[config.mk]
export PLATFORM = ihp-sg13g2
export DESIGN_NAME = mic1_exec_ctrl
export DESIGN_NICKNAME = d
export VERILOG_FILES = /design/src/rtl/mic1_exec_ctrl.sv
export SDC_FILE = /design/constraint.sdc
export NUM_CORES = 1
export LEC_CHECK = 0
export BUFFER_PORTS_ARGS = -buffer_cell sg13g2_buf_4
export CORE_AREA = 22 22 85 88
export CTS_CLUSTER_SIZE = 8
export DETAILED_ROUTE_END_ITERATION = 10
export DIE_AREA = 0 0 107 110
export HOLD_SLACK_MARGIN = 0.06
export PLACE_DENSITY = 0.59
export SLEW_MARGIN = 20
export SYNTH_ARGS = -nofsm -noshare
export SYNTH_HDL_FRONTEND = slang
export SYNTH_SLANG_ARGS = --single-unit
[constraint.sdc]
create_clock -name clk -period 1.3 [get_ports clk]
set_input_delay 0.26 -clock clk [delete_from_list [all_inputs] [get_ports clk]]
set_output_delay 0.26 -clock clk [all_outputs]
set_load 0.005 [all_outputs]
[src/rtl/mic1_exec_ctrl.sv]
// mic1_exec_ctrl: run/step/halt execution controller for the MIC-1 datapath.
// It turns front-panel start/stop and step pulses into the microinstruction
// enable, counts retired microinstructions and drives the rotating run LEDs.
// Optional feature macro: MIC1_EXEC_CYCLE_COUNT_EN builds the retire counter.
// When the macro is undefined, cycle_count is tied to zero.
module mic1_exec_ctrl #(
  parameter int CNT_W     = 16,
  parameter int LED_DIV_W = 4
) (
  input  logic             clk,
  input  logic             reset,
  input  logic             start_stop_evt,
  input  logic             step_evt,
  input  logic             cyc_done,
  input  logic             halt_req,
  output logic             cpu_en,
  output logic             running,
  output logic             halted,
  output logic [3:0]       led_run,
  output logic [CNT_W-1:0] cycle_count
);

  typedef enum logic [2:0] {
    IDLE   = 3'd0,
    RUN    = 3'd1,
    STEP   = 3'd2,
    DRAIN  = 3'd3,
    HALTED = 3'd4
  } state_t;

  state_t               state, state_next;
  logic                 retire;
  logic [LED_DIV_W-1:0] prescaler;

  // A microinstruction retires only while we are actually requesting one.
  assign retire = cpu_en & cyc_done;

  // Next-state decision; a HALT retire always wins over any coincident event.
  always_comb begin
    state_next = state;
    case (state)
      IDLE: begin
        if (start_stop_evt)  state_next = RUN;
        else if (step_evt)   state_next = STEP;
      end
      RUN: begin
        if (retire && halt_req)    state_next = HALTED;
        else if (start_stop_evt)   state_next = retire ? IDLE : DRAIN;
      end
      DRAIN, STEP: begin
        if (retire)                state_next = halt_req ? HALTED : IDLE;
      end
      HALTED: begin
        if (start_stop_evt)        state_next = IDLE;
      end
      default:                     state_next = IDLE;
    endcase
  end

  // State register plus outputs decoded from the next state, so all are registered.
  always_ff @(posedge clk or posedge reset) begin
    if (reset) begin
      state   <= IDLE;
      cpu_en  <= 1'b0;
      running <= 1'b0;
      halted  <= 1'b0;
    end else begin
      state   <= state_next;
      cpu_en  <= (state_next == RUN) || (state_next == STEP) || (state_next == DRAIN);
      running <= (state_next == RUN) || (state_next == DRAIN);
      halted  <= (state_next == HALTED);
    end
  end

  // Run LEDs: rotate once per full prescaler wrap, all-on while halted, restart on leaving halt.
  always_ff @(posedge clk or posedge reset) begin
    if (reset) begin
      led_run   <= 4'b0001;
      prescaler <= '0;
    end else if (state == HALTED) begin
      if (state_next == IDLE) begin
        led_run   <= 4'b0001;
        prescaler <= '0;
      end
    end else if (state_next == HALTED) begin
      led_run <= 4'b1111;
    end else if (retire) begin
      prescaler <= prescaler + 1'b1;
      if (&prescaler) led_run <= {led_run[2:0], led_run[3]};
    end
  end

`ifdef MIC1_EXEC_CYCLE_COUNT_EN
  // Retired-microinstruction counter; wraps naturally and is cleared only by reset.
  always_ff @(posedge clk or posedge reset) begin
    if (reset)       cycle_count <= '0;
    else if (retire) cycle_count <= cycle_count + 1'b1;
  end
`else
  assign cycle_count = '0;
`endif

endmodule

[ihp-sg13g2_excerpts/config.mk]
# Excerpt of ihp-sg13g2/config.mk
# The design's config.mk overrides what is set with ?=.
export DONT_USE_CELLS += \
sg13g2_lgcp_1 \
sg13g2_sighold \
sg13g2_slgcp_1 \
sg13g2_dfrbp_2
export IO_PLACER_V ?= Metal2
export IO_PLACER_H ?= Metal3
export CORE_MARGIN ?= 17.5
export PLACE_DENSITY ?= 0.65
export MIN_ROUTING_LAYER    ?= Metal2
export MAX_ROUTING_LAYER    ?= Metal5
[ihp-sg13g2_excerpts/tech.lef]
# Excerpt of ihp-sg13g2/lef/sg13g2_tech.lef
LAYER Metal2
  TYPE ROUTING ;
  DIRECTION VERTICAL ;
  PITCH 0.48 ;
  WIDTH 0.20 ;
END Metal2
LAYER Metal3
  TYPE ROUTING ;
  DIRECTION HORIZONTAL ;
  PITCH 0.42 ;
  WIDTH 0.20 ;
END Metal3
LAYER Metal4
  TYPE ROUTING ;
  DIRECTION VERTICAL ;
  PITCH 0.48 ;
  WIDTH 0.20 ;
END Metal4
LAYER Metal5
  TYPE ROUTING ;
  DIRECTION HORIZONTAL ;
  PITCH 0.42 ;
  WIDTH 0.20 ;
END Metal5
# Excerpt of ihp-sg13g2/lef/sg13g2_stdcell.lef
SITE CoreSite
  CLASS CORE ;
  SIZE 0.48 BY 3.78 ;
END CoreSite
[ihp-sg13g2_excerpts/setRC.tcl]
# Excerpt of ihp-sg13g2/setRC.tcl
# Resistance in kohm and capacitance in pF, per um of wire. Final timing uses extracted values instead.
set_layer_rc -layer Metal2 -resistance 2.53519E-03 -capacitance 1.69121E-04
set_layer_rc -layer Metal3 -resistance 1.54329E-03 -capacitance 1.82832E-04
set_layer_rc -layer Metal4 -resistance 6.31424E-04 -capacitance 1.66454E-04
set_layer_rc -layer Metal5 -resistance 6.84051E-04 -capacitance 8.57431E-05
set_wire_rc -signal -resistance 2.07259E-03 -capacitance 1.73072E-04
set_wire_rc -clock -resistance 2.48603E-03 -capacitance 1.44812E-04
[ihp-sg13g2_excerpts/cells.lib]
/* Parts of the Liberty data used for synthesis and timing (excerpt, values as in the source). It
   holds, for a selection of cell families, the type with the most instances after synthesis of the
   first run. It also covers part of the worst setup path after layout of the first run. Some of
   that path's arcs have their delay table, in full. The other tables are samples, cut to their
   first index points. Other cells, attributes and tables are omitted. */
/* ihp-sg13g2/lib/sg13g2_stdcell_typ_1p20V_25C.lib */
library (sg13g2_stdcell_typ_1p20V_25C) {
  delay_model : table_lookup;
  capacitive_load_unit (1,pf);
  leakage_power_unit : "1pW";
  time_unit : "1ns";
  voltage_unit : "1V";
  nom_temperature : 25;
  nom_voltage : 1.2;
  operating_conditions (sg13g2_stdcell_typ_1p20V_25C) {
    process : 1;
    temperature : 25;
    voltage : 1.2;
  }
  power_lut_template (POWER_7x7ds1) {
    variable_1 : input_transition_time;
    variable_2 : total_output_net_capacitance;
  }
  lu_table_template (TIMING_DELAY_7x7ds1) {
    variable_1 : input_net_transition;
    variable_2 : total_output_net_capacitance;
  }
  power_lut_template (passive_POWER_7x1ds1) {
    variable_1 : input_transition_time;
  }
  cell (sg13g2_a22oi_1) {
    area : 10.8486;
    cell_leakage_power : 138.865;
    pin (Y) {
      direction : "output";
      function : "!((A1*A2)+(B1*B2))";
    }
    pin (A1) {
      direction : "input";
      capacitance : 0.00310361;
      rise_capacitance : 0.00308057;
      fall_capacitance : 0.00312665;
    }
    pin (A2) {
      direction : "input";
      capacitance : 0.00309569;
      rise_capacitance : 0.00314706;
      fall_capacitance : 0.00304433;
    }
    pin (B1) {
      direction : "input";
      capacitance : 0.00303787;
      rise_capacitance : 0.00317505;
      fall_capacitance : 0.0029007;
    }
    pin (B2) {
      direction : "input";
      capacitance : 0.00301539;
      rise_capacitance : 0.00307879;
      fall_capacitance : 0.002952;
    }
  }
  cell (sg13g2_buf_1) {
    area : 7.2576;
    cell_leakage_power : 110.317;
    pin (X) {
      direction : "output";
      function : "A";
      timing () {
        related_pin : "A";
        timing_sense : positive_unate;
        timing_type : combinational;
        cell_rise (TIMING_DELAY_7x7ds1) {
          index_1 ("0.0186, 0.0966, 0.174, 0.3294, 0.6408, 1.263, 2.5074");
          index_2 ("0.001, 0.0234, 0.039, 0.0648, 0.108, 0.18, 0.3");
          values ( \
            "0.0497009, 0.115315, 0.158891, 0.230819, 0.350969, 0.551218, 0.884669", \
            "0.0829743, 0.149228, 0.192875, 0.26469, 0.385024, 0.585176, 0.91895", \
            "0.103788, 0.170779, 0.214343, 0.286279, 0.406452, 0.606907, 0.940268", \
            "0.132908, 0.202704, 0.246186, 0.317797, 0.437829, 0.63809, 0.971759", \
            "0.172056, 0.249008, 0.292117, 0.363637, 0.483223, 0.683356, 1.01661", \
            "0.224761, 0.315172, 0.358203, 0.429152, 0.5489, 0.747993, 1.08054", \
            "0.295565, 0.406667, 0.45348, 0.525325, 0.64542, 0.845755, 1.1786" \
          );
        }
      }
      internal_power () {
        related_pin : "A";
        rise_power (POWER_7x7ds1) {
          index_1 ("0.0186, 0.0966");
          index_2 ("0.001, 0.0234, 0.039");
          values ( \
            "0.00571442, 0.00612442, 0.00611389", \
            "0.00544305, 0.00577911, 0.00585591" \
          );
        }
      }
    }
    pin (A) {
      direction : "input";
      capacitance : 0.00226339;
      rise_capacitance : 0.00229273;
      fall_capacitance : 0.00223405;
    }
  }
  cell (sg13g2_buf_4) {
    area : 14.5152;
    pin (X) {
      direction : "output";
      function : "A";
      timing () {
        related_pin : "A";
        timing_sense : positive_unate;
        timing_type : combinational;
        cell_rise (TIMING_DELAY_7x7ds1) {
          index_1 ("0.0186, 0.0966, 0.174, 0.3294, 0.6408, 1.263, 2.5074");
          index_2 ("0.001, 0.0936, 0.156, 0.2592, 0.432, 0.72, 1.2");
          values ( \
            "0.0708627, 0.146472, 0.190494, 0.262318, 0.382614, 0.582578, 0.915767", \
            "0.112562, 0.189354, 0.233147, 0.305124, 0.425221, 0.625319, 0.958699", \
            "0.142069, 0.221334, 0.264958, 0.336668, 0.456993, 0.657009, 0.989728", \
            "0.186016, 0.270647, 0.313167, 0.384914, 0.504516, 0.704125, 1.03711", \
            "0.250398, 0.343617, 0.387176, 0.458528, 0.576566, 0.774763, 1.10751", \
            "0.343592, 0.452729, 0.497676, 0.567669, 0.685707, 0.882699, 1.21466", \
            "0.476174, 0.609273, 0.659483, 0.731131, 0.84833, 1.04444, 1.3752" \
          );
        }
      }
    }
    pin (A) {
      direction : "input";
      capacitance : 0.00370215;
      rise_capacitance : 0.0038592;
      fall_capacitance : 0.00354511;
    }
  }
  cell (sg13g2_dfrbpq_1) {
    area : 48.9888;
    cell_leakage_power : 510.516;
    pin (Q) {
      direction : "output";
      function : "IQ";
      timing () {
        related_pin : "CLK";
        timing_sense : non_unate;
        timing_type : rising_edge;
        cell_rise (TIMING_DELAY_7x7ds1) {
          index_1 ("0.0186, 0.0966, 0.174, 0.3294, 0.6408, 1.263, 2.5074");
          index_2 ("0.001, 0.0234, 0.039, 0.0648, 0.108, 0.18, 0.3");
          values ( \
            "0.156312, 0.221556, 0.264872, 0.336742, 0.456284, 0.655461, 0.98727", \
            "0.193883, 0.259702, 0.303134, 0.374646, 0.494267, 0.693571, 1.02603", \
            "0.219552, 0.28525, 0.328671, 0.400172, 0.519756, 0.718981, 1.05283", \
            "0.258003, 0.323679, 0.367198, 0.438686, 0.558207, 0.75734, 1.0894", \
            "0.313349, 0.378983, 0.422406, 0.494019, 0.613563, 0.812697, 1.14462", \
            "0.389671, 0.455303, 0.498808, 0.570266, 0.689911, 0.889149, 1.22102", \
            "0.492522, 0.55849, 0.601935, 0.673454, 0.793027, 0.992345, 1.32417" \
          );
        }
      }
    }
    pin (CLK) {
      direction : "input";
      capacitance : 0.00276968;
      rise_capacitance : 0.00296935;
      fall_capacitance : 0.00253673;
      internal_power () {
        rise_power (passive_POWER_7x1ds1) {
          index_1 ("0.0186, 0.0966");
          values ( \
            "0.0110468, 0.0106605" \
          );
        }
      }
    }
    pin (D) {
      direction : "input";
      capacitance : 0.00141962;
      rise_capacitance : 0.00140953;
      fall_capacitance : 0.00142972;
    }
    pin (RESET_B) {
      direction : "input";
      capacitance : 0.00508666;
      rise_capacitance : 0.00509659;
      fall_capacitance : 0.00507838;
    }
    ff (IQ,IQN) {
      clear : "RESET_B'";
      clocked_on : "CLK";
      next_state : "D";
    }
  }
  cell (sg13g2_inv_1) {
    area : 5.4432;
    cell_leakage_power : 63.0032;
    pin (Y) {
      direction : "output";
      function : "!(A)";
    }
    pin (A) {
      direction : "input";
      capacitance : 0.00286745;
      rise_capacitance : 0.0029192;
      fall_capacitance : 0.00281571;
    }
  }
  cell (sg13g2_o21ai_1) {
    area : 9.072;
    cell_leakage_power : 126.64;
    pin (Y) {
      direction : "output";
      function : "!((A1+A2)*B1)";
    }
    pin (A1) {
      direction : "input";
      capacitance : 0.00337155;
      rise_capacitance : 0.00346418;
      fall_capacitance : 0.00327892;
    }
    pin (A2) {
      direction : "input";
      capacitance : 0.0033406;
      rise_capacitance : 0.00352754;
      fall_capacitance : 0.00315366;
    }
    pin (B1) {
      direction : "input";
      capacitance : 0.00320963;
      rise_capacitance : 0.00329962;
      fall_capacitance : 0.00311964;
    }
  }
}
**Cells and area after synthesis of the first run, for the excerpt's cell types**

Cells by type:

| cell type | count | area (µm²) |
|---|---|---|
| buf_1 | 16 | 116.1 |
| dfrbpq_1 | 12 | 587.9 |
| o21ai_1 | 11 | 99.8 |
| a22oi_1 | 10 | 108.5 |
| inv_1 | 5 | 27.2 |
| buf_4 | 1 | 14.5 |
| types not in the excerpt (23) | 42 | 448.2 |
| all cells | 97 | 1,402.2 |

**Slew, load and delay along the final worst setup path of the first run**

Extracted parasitics: loads include the wires, and delays are computed at the effective capacitance, not at the whole load.

- Path type: reg2out
- Launch clock arrival: 0.1667 ns

Arcs:

| cell type | timing arc | transitions | input wire delay (ns) | slew at the input (ns) | load (pF) | arc delay (ns) | output arrival (ns) |
|---|---|---|---|---|---|---|---|
| dfrbpq_1 | CLK -> Q | rise -> rise | 0.0000 | 0.0670 | 0.0345 | 0.2758 | 0.4425 |
| buf_1 | A -> X | rise -> rise | 0.0008 | 0.1454 | 0.0232 | 0.1622 | 0.6055 |
| buf_4 | A -> X | rise -> rise | 0.0002 | 0.1017 | 0.0079 | 0.1202 | 0.7259 |

- Arrival: 0.7260 ns
- Required time: 1.0400 ns
- Setup slack: 0.3140 ns

==> results of run 1 <==
==> worst paths after layout <==
path / slack [ps] / end
setup / recovery: 310 / halted
hold / removal: 310 / led_run[3]$_DFFE_PP0P_
setup reg to reg: 350 / led_run[2]$_DFFE_PP0P_
hold reg to reg: 310 / led_run[3]$_DFFE_PP0P_
max in group asynchronous: 710 / led_run[0]$_DFFE_PP1P_
min in group asynchronous: 390 / cpu_en$_DFF_PP0_
==> critical path: cells and delay by family, from the launching register on <==
family | cells | cell delay [ps]
flops | 1 | 280
buf+inv | 2 | 280
==> area by class of cell <==
type | instances | area, um^2
repair buffers | 15 | 197.8
tie cells | 16 | 116.1
inverters | 6 | 34.47
multi-input cells | 59 | 624.2
clock buffers | 3 | 27.22
fillers | 274 | 2453
flip-flops and latches | 12 | 587.9
==> layer usage <==
layer   wire, um  track usage (%)  vias to the layer above
Metal2      1553            8.864                      278
Metal3      1118            5.287                        8
Metal1         -                -                      342
Metal4        55                0                        0
Metal5         0                0                        -
==> sequential cells by signal (all words and copies together), names as in the netlist <==
register,count
state,1
prescaler,4
running,1
led_run,4
halted,1
cpu_en,1
==> per-stage QoR <==
| step | worst slack, ps | total power [mW] | utilization [%] |
|---|---|---|---|
| finish | 314.0 | 1.465 | 39.29 |
| global route | 228.7 | 1.562 | 39.29 |
| CTS | 290.7 | 1.471 | 39.29 |
| detailed placement | 314.3 | 1.351 | 38.62 |
| global placement | 311.3 | 1.350 | 38.62 |
| floorplan | 431.9 | 1.179 | - |
==> cell usage after synthesis <==
master | count | area [um^2]
a21o_1 | 2 | 25.40
a21oi_1 | 3 | 27.22
a21oi_2 | 1 | 14.52
a22oi_1 | 10 | 108.5
and2_1 | 2 | 18.14
and3_1 | 2 | 25.40
and3_2 | 1 | 12.70
buf_1 | 16 | 116.1
buf_2 | 2 | 18.14
buf_4 | 1 | 14.52
dfrbpq_1 | 12 | 587.9
inv_1 | 5 | 27.22
inv_2 | 1 | 7.258
mux2_1 | 3 | 54.43
mux2_2 | 1 | 19.96
nand2_1 | 3 | 21.77
nand2_2 | 1 | 10.89
nand2b_1 | 2 | 18.14
nand2b_2 | 1 | 14.52
nand4_1 | 2 | 21.77
nor2_1 | 4 | 29.03
nor2_2 | 1 | 10.89
nor2b_1 | 4 | 36.29
nor3_1 | 2 | 18.14
nor3_2 | 1 | 16.33
o21ai_1 | 11 | 99.79
or2_1 | 1 | 9.072
or2_2 | 1 | 10.89
tielo | 1 | 7.258
==> cells by family after synthesis <==
logic type / Yosys count / synth area share (%)
multiplexers: 4 / 5.305
AO/OA/AOI/OAI: 27 / 19.64
buffers and inverters: 25 / 13.07
other: 1 / 0.5176
flip-flops: 12 / 41.93
AND/OR/NAND/NOR: 28 / 19.54
==> where the power goes <==
group	switching, mW	internal, mW	total [mW]
Combinational	0.250	0.272	0.522
Clock	0.0759	0.0463	0.122
Sequential	0.113	0.708	0.821
Total	0.439	1.03	1.46
==> impl_results.md, run 1 <==
* Io pins at 29
* Least-Margin Pin Slew at 200.9 ps
* Most frequent cells in the layout: 16 x tielo, 12 x dfrbpq_1, 12 x buf_4
* Clk Tree Root Cell: buf_2
* Final wirelength at ~2700 um
* CTS tree: done
* Largest net degree at the start of global routing at 9
* Core outline area at 0.004041 mm^2
* Max Cap Violations at 0
* Synth Cell Area at 0.001403 mm^2
* Leakage power at 157.3 nW
* Vias at 628
* # DRC at 0
* Global-route wire length before repair at 4341 um
* Area Overhead vs Synth at 13.20%
* Type of origin of the critical path: flip-flop
* Design area at between 0.0015 and 0.002 mm^2
* CTS buffer count at 3
* Critical Path RT at roughly 1000 ps
* Worst Hold Margin at between 300 and 400 ps
* CP startpoint: halted$_DFF_PP0_
* DR iter-0 viols at 52
* Status: complete, no violations
* Fmax at a little over 1000 MHz
* Hold Crit Start: led_run[2]$_DFFE_PP0P_
* Critical path arrival at between 700 and 800 ps
* CP Max Fanout at 7
* Final setup vio count at 0
* GP Congestion at 0.5133
* Synthesized flop and latch total at 12
* CP cell instances: buf_1 -> buf_4
* Hold_buf cts at 0
* Pwr per Cell Area at 922.6 mW/mm^2
* Quantity of gates resized following cts at 0
* Die area at 0.01177 mm^2
* Clock sink count at 12
* Clock Tree Buf Depth at 2
* Reg clk slew, reported paths at 70 ps
* Unique masters post-synth at 29
* Wire per inst at 24.57 um
* Minimum clock period at ~990 ps
* GR Util All Layers at 3.441%
* Die width at 107 um
* Worst flop-to-flop path startpoint: running$_DFF_PP0_
* Post-Synthesis Cells at 97
* Nets at about 120
* Routed Antenna Nets at 0
* Chip height at 110 um
* Setup CP Type: flip-flop to output port
* CP peak stage delay at around 280 ps
* Gr ovfl total at 0
* Final Slew Violations at 0
* Worst Clk Skew at 2.207 ps
* Port Buffers at 12
* Mapped Avg Cell Area at 14.46 um^2
* Post-synthesis sequential area ratio at 41.93%
* Max-fanout violation count at 0
* Crit. End Element: output port
* Worst skew pair latency at roughly 170 ps
* RSZ-0062 raised after global routing: false
* Final hold violation count at 0
* Setup TNS at 0 ps
* Drt pass-1 iters at 4
* Dpl hpwl at 2211 um
* R2R depth at 4
* # Taps at 0
* Critical path's slowest cell: dfrbpq_1
* Post-CTS Setup Bufs at 0
* Row count at 17
* Non-filler cells, final at 111
* Hold path cells at 2
* Period utilization at 75.84%
* Most common cell after layout, fill and taps aside: tielo
* Synth warnings at 1
* Slew HR at ~92%
* Starting Density at 34.71%
* N_diodes at 0
* Placed cells at 108
* Maximum vdd ir drop at 6.278 mV
* Vias in the first global route at 706
* Share of post-route cells with drive strength above 1 at a little under a quarter
* Type of the most critical hold path: flip-flop to flip-flop
* Via/cell ratio at 5.658
* Post-DP Area at 0.001560 mm^2
* Htree depth at 1
* Initial antenna violation count at 0
Power figures use the tool's default switching activity.
==> run 2, diff against run 1 <==
ABC_AREA = 1   (was default)
PLACE_DENSITY = 0.57   (was 0.59)
clock period = 1 ns   (was 1.3 ns; I/O delays follow)
==> run 2 against run 1 <==
Via count up 9.9%. Global-route usage down 0.39 points. Sequential power up 25%. Critical path type is now flip-flop to flip-flop. Clock skew about the same. Highest routed layer unchanged.
==> impl_results.md, run 2 <==
* Status: complete, no violations
* Type of the most critical hold path: input port to flip-flop
* Least-Margin Pin Slew at 160.1 ps
* CP cell instances: nor2_2 -> nand2_2 -> inv_4 -> nor2_2 -> nor2_2 -> buf_2 -> nand2_2 -> nand2_1 -> nand2_1
* Most frequent CP cell: nor2_2
* DR iter-0 viols at 46
* Chip height at 110 um
* Clock sink count at 12
* Row count at 17
* Yosys top cell by area: dfrbpq_1
* CP Max Fanout at 4
* Synthesized flop and latch total at 12
* Synth top area cells: dfrbpq_1 44%, nand2_1 15%, buf_1 8.7%
* Storage cell area at 589.7 um^2
* Nets at 145
* Via/cell ratio at roughly 5.0
* Net Sw Power at 0.5971 mW
* Pre-CTS WS at roughly 26 ps
* RSZ-0062 raised after global routing: true
* # DRC at 0
* Most common cell after layout, fill and taps aside: nand2_1
* Initial antenna violation count at 0
* Post-Synthesis Cells at approximately 110
* Switch share at 30.07%
* CTS tree: done
* Port Buffers at 12
* Most common cell in the netlist: nand2_1
* Largest net degree at the start of global routing at 9
* GP Congestion at about 0.5
* Reg clk slew, reported paths at roughly 70 ps
* Fillers at 266
* Crit. End Element: flip-flop
* Most frequent cells in the layout: 18 x nand2_1, 16 x tielo, 14 x buf_4
* Period utilization at 96.98%
* Post-synthesis sequential area ratio at 44.02%
* Sequential share of power at between 50% and 60%
* Synth warnings at 1
* Unique masters post-synth at 18
* Die area at 0.01177 mm^2
* Routed Antenna Nets at 0
* Critical path arrival at 1030 ps
* Clock Tree Buf Depth at 2
* GR Util All Layers at around 3%
* Share of post-route cells with drive strength above 1 at about 30%
* Htree depth at 1
* Die width at around 110 um
* # Taps at 0
* Global-route wire length before repair at 3916 um
* Final WS setup at about 30 ps
* Area occupied by multi-input gates at 589.7 um^2
* Minimum clock period at 969.8 ps
* Pwr per Cell Area at 1160 mW/mm^2
* CP peak stage delay at 200 ps
* Leading cell types by count after synthesis: 28 x nand2_1, 16 x buf_1, 12 x dfrbpq_1
* Critical Path RT at ~1100 ps
* Vias in the first global route at 643
* CTS buffer count at 3
* Core outline area at 0.004041 mm^2
* Max Cap Violations at 0
* Setup CP Type: flip-flop to flip-flop
* Gr ovfl total at 0
* Worst Clk Skew at 2.421 ps
* Max-fanout violation count at 0
* Leakage power at 153.0 nW
* Maximum vdd ir drop at 12.11 mV
* Clk Tree Root Cell: buf_2
* Synth top area share at 44.02%
* Critical path's slowest cell: dfrbpq_2
* Wire per inst at 19.10 um
* Final hold violation count at 0
* Area Overhead vs Synth at 28.26%
* Vias at 690
* Worst skew pair latency at between 150 and 200 ps
* Drt pass-1 iters at 4
* Final wirelength at 2617 um
* Mapped Avg Cell Area at 12.48 um^2
* Clock Power Share at ~7.7%
* Slew HR at 93.62%
* Combinational Power Share at 40.3%
* Starting Density at between 30% and 40%
* Top Registers: led_run x4, prescaler x4
* Worst Hold Margin at approximately 220 ps
* Dpl hpwl at 2069 um
* Final Slew Violations at 0
* Cell-internal power at 1.389 mW
* Final setup vio count at 0
* Fmax at 1031 MHz
* Io pins at 29
* Prevailing post-synth register cell: dfrbpq_1
* Type of origin of the critical path: flip-flop
* Synth Cell Area at between 0.001 and 0.0015 mm^2
* N_diodes at 0
run 2: worst paths after layout:
check | start | end | slack [ps] | cells after the start
setup reg to reg | state[1]$_DFF_PP0_ | led_run[2]$_DFFE_PP0P_ | 30 | 9
hold / removal | start_stop_evt | halted$_DFF_PP0_ | 220 | 2
setup / recovery | state[1]$_DFF_PP0_ | led_run[2]$_DFFE_PP0P_ | 30 | 9
min in group asynchronous | reset | led_run[3]$_DFFE_PP0P_ | 360 | 2
max in group asynchronous | reset | halted$_DFF_PP0_ | 470 | 3
hold reg to reg | led_run[0]$_DFFE_PP1P_ | led_run[0]$_DFFE_PP1P_ | 310 | 2
run 2: metal layers:
metal	part of all wire, %	global-route usage [%]	wire length, um
Metal2	50	7.394	1319
Metal5	0	0	0
Metal3	49	5.064	1274
Metal4	0.88	0	23
run 2: power groups by stage:
| stage | clock network (mW) | registers, mW | logic, mW |
|---|---|---|---|
| final | 0.153 | 1.03 | 0.801 |
| after CTS | 0.160 | 1.02 | 0.711 |
| after floorplan | 0 | 1.03 | 0.417 |
| after global routing | 0.175 | 1.04 | 0.898 |
| after detailed placement | 0 | 1.04 | 0.705 |
| after global placement | 0 | 1.04 | 0.707 |
run 2: logic make-up (layout without fill, tap and decap cells):
logic type	after synthesis	after routing	synth area share (%)
XOR/XNOR	1	1	1.087
flip-flops	12	12	44.02
buffers and inverters	29	44	14.81
AND/OR/NAND/NOR	59	59	36.14
other	1	16	0.5435
AO/OA/AOI/OAI	5	5	3.397
run 2: what timing repair did:
action,4_1_cts,5_1_grt
gates resized for setup,0,15
endpoints found under the setup margin,0,8
hold buffers,0,0
setup buffers,0,7
run 2: stage by stage:
stage	setup TNS (ps)	cells	power (mW)	cell area (um^2)	utilization, %
after detailed placement	0	127	1.741	1582	39.16
after floorplan	0	122	1.451	1444	-
after global placement	0	127	1.744	1582	39.16
after CTS	0	130	1.894	1609	39.83
final	0	137	1.986	1713	42.39
after global routing	-259.1	137	2.118	1713	42.39
run 2: area by class of cell:
cell class	instances	share of cell area, %
clock buffer	3	1.589
inverter	13	4.767
multi-input combinational	65	34.43
sequential	12	34.43
tie	16	6.780
timing repair buffer	28	18.01
run 2: critical path, delay by kind of cell (launching register included):
kind | cells | cell delay, ps
buf+inv | 2 | 150
simple gates | 7 | 510
flops | 1 | 200
==> run 3, diff against run 2 <==
BUFFER_PORTS_ARGS = default   (was -buffer_cell sg13g2_buf_4)
DONT_BUFFER_PORTS = 1   (was default)
PLACE_DENSITY = 0.48   (was 0.57)
==> run 3 against run 2 <==
Critical path depth is the same. Global-route usage is 0.12 points lower. Count of clock-buffer cells in the layout unchanged. Clock power is essentially flat. Sequential cell count is the same. Critical path type unchanged.
==> impl_results.md, run 3 (same netlist as run 2, synthesis figures left out) <==
* Type of origin of the critical path: flip-flop
* Final wirelength at 2440 um
* Routing usage on Metal4 at 0%
* Status: complete, no violations
* GP Congestion at approximately 0.52
* Clk Tree Root Cell: buf_2
* Row count at 17
* CTS tree: done
* Routed Antenna Nets at 0
* CTS buffer count at 3
* CP Max Fanout at 5
* Worst skew pair latency at 160 ps
* # DRC at 0
* Max-fanout violation count at 0
* Leakage power at 162.7 nW
* Crit. End Element: flip-flop
* Initial antenna violation count at 0
* Gr ovfl total at 0
* Final hold violation count at 0
* Final setup vio count at 0
* Setup TNS at 0 ps
* Vias in the first global route at roughly 600
* Metal2 Use GR at 6.822%
* Most frequent cells in the layout: 23 x nand2_1, 16 x tielo, 11 x inv_1
* Share of post-route cells with drive strength above 1 at 16.53%
* Nets at 129
* Port Buffers at 0
* Global-route wire length before repair at 3657 um
* Fmax at between 1000 and 1500 MHz
* Max Cap Violations at 0
* Post-DP Area at 0.001395 mm^2
* Worst Clk Skew at 2.093 ps
* Minimum clock period at between 900 and 1000 ps
* Most frequent CP cell: nand2_2
* Clock sink count at 12
* Htree depth at 1
* Fillers at 280
* Drt pass-1 iters at 4
* CP cell instances: nor2_2 -> nand2_2 -> inv_4 -> nor2_2 -> nor2_2 -> nand2_2 -> inv_4 -> nand2_2 -> nand2_2
* Clock Tree Buf Depth at 2
* Metal3 Use GR at slightly above 5%
* Core outline area at roughly 0.0040 mm^2
* Die area at between 0.01 and 0.015 mm^2
* Critical path's slowest cell: dfrbpq_2
* Largest net degree at the start of global routing at 9
* Global routing's busiest layer: Metal2
* Dpl hpwl at 2062 um
* Vias at ~590
* Chip height at 110 um
* CP peak stage delay at 200 ps
* Maximum vdd ir drop at 7.515 mV
* N_diodes at 0
* Total power at approximately 1.8 mW
* Critical path arrival at slightly below 1000 ps
* Final Slew Violations at 0
* Period utilization at ~93%
* Io pins at 29
* Reg2reg setup slack at 70 ps
* DR iter-0 viols at 24
* # Taps at 0
* Starting Density at 33.05%
* Area Overhead vs Synth at 10.19%
* Pwr per Cell Area at 1222 mW/mm^2
* Top Registers: led_run x4, prescaler x4
* GR Util All Layers at 2.938%
* Type of the most critical hold path: input port to flip-flop
* Setup CP Type: flip-flop to flip-flop
* Least-Margin Pin Slew at 141.6 ps
* RSZ-0062 raised after global routing: true
* Critical Path RT at 1050 ps
* Die width at 107 um
* Slew HR at 94.35%
* Hold_buf cts at 0
* Wire per inst at 20.17 um
* Via/cell ratio at just under 5
* Most common cell after layout, fill and taps aside: nand2_1
* Design area at 0.001471 mm^2
* Reg clk slew, reported paths at 60 ps
-- run 3: report_power, final --
group	switching (mW)	internal, mW	total (mW)
registers	0.0965	0.942	1.04
logic	0.358	0.252	0.610
clock network	0.0894	0.0600	0.150
total	0.544	1.25	1.80
-- run 3: cell type report --
cell class,instances,area [um^2],share of cell area (%)
clock buffers,3,27.22,1.850
inverters,13,81.65,5.549
multi-input cells,65,564.3,38.35
flip-flops and latches,12,591.5,40.20
tie cells,16,116.1,7.891
repair buffers,12,90.72,6.165
-- run 3: critical path, delay by kind of cell (launching register included) --
family / cells / cell delay, ps
and+or+nand+nor: 7 / 520
DFF: 1 / 200
buffers and inverters: 2 / 90
-- run 3: per-stage QoR --
step	std cells	hold WS, ps	util [%]	worst slack [ps]
after floorplan	122	271.4	-	98.65
final	121	110.9	36.42	68.55
after CTS	118	110.0	35.20	36.17
after global routing	121	99.56	36.42	-16.80
after global placement	115	297.2	34.53	55.58
after detailed placement	115	288.1	34.53	66.16
-- run 3: worst paths after layout --
path / from / cells after the start / endpoint
min in group asynchronous: reset / 1 / running$_DFF_PP0_
worst min-delay path: start_stop_evt / 1 / halted$_DFF_PP0_
worst max register to register: running$_DFF_PP0_ / 9 / prescaler[0]$_DFFE_PP0P_
worst max-delay path: running$_DFF_PP0_ / 9 / prescaler[0]$_DFFE_PP0P_
worst min register to register: led_run[0]$_DFFE_PP1P_ / 2 / led_run[0]$_DFFE_PP1P_
max in group asynchronous: reset / 2 / led_run[3]$_DFFE_PP0P_
-- run 3: metal layers --
layer,up-vias,routed length [um]
Metal4,0,36
Metal1,338,-
Metal3,6,1205
Metal5,-,0
Metal2,244,1198
-- run 3: repair_timing --
item | CTS | global route
endpoints found under the setup margin | 0 | 8
setup buffers | 0 | 3
gates resized for setup | 0 | 9
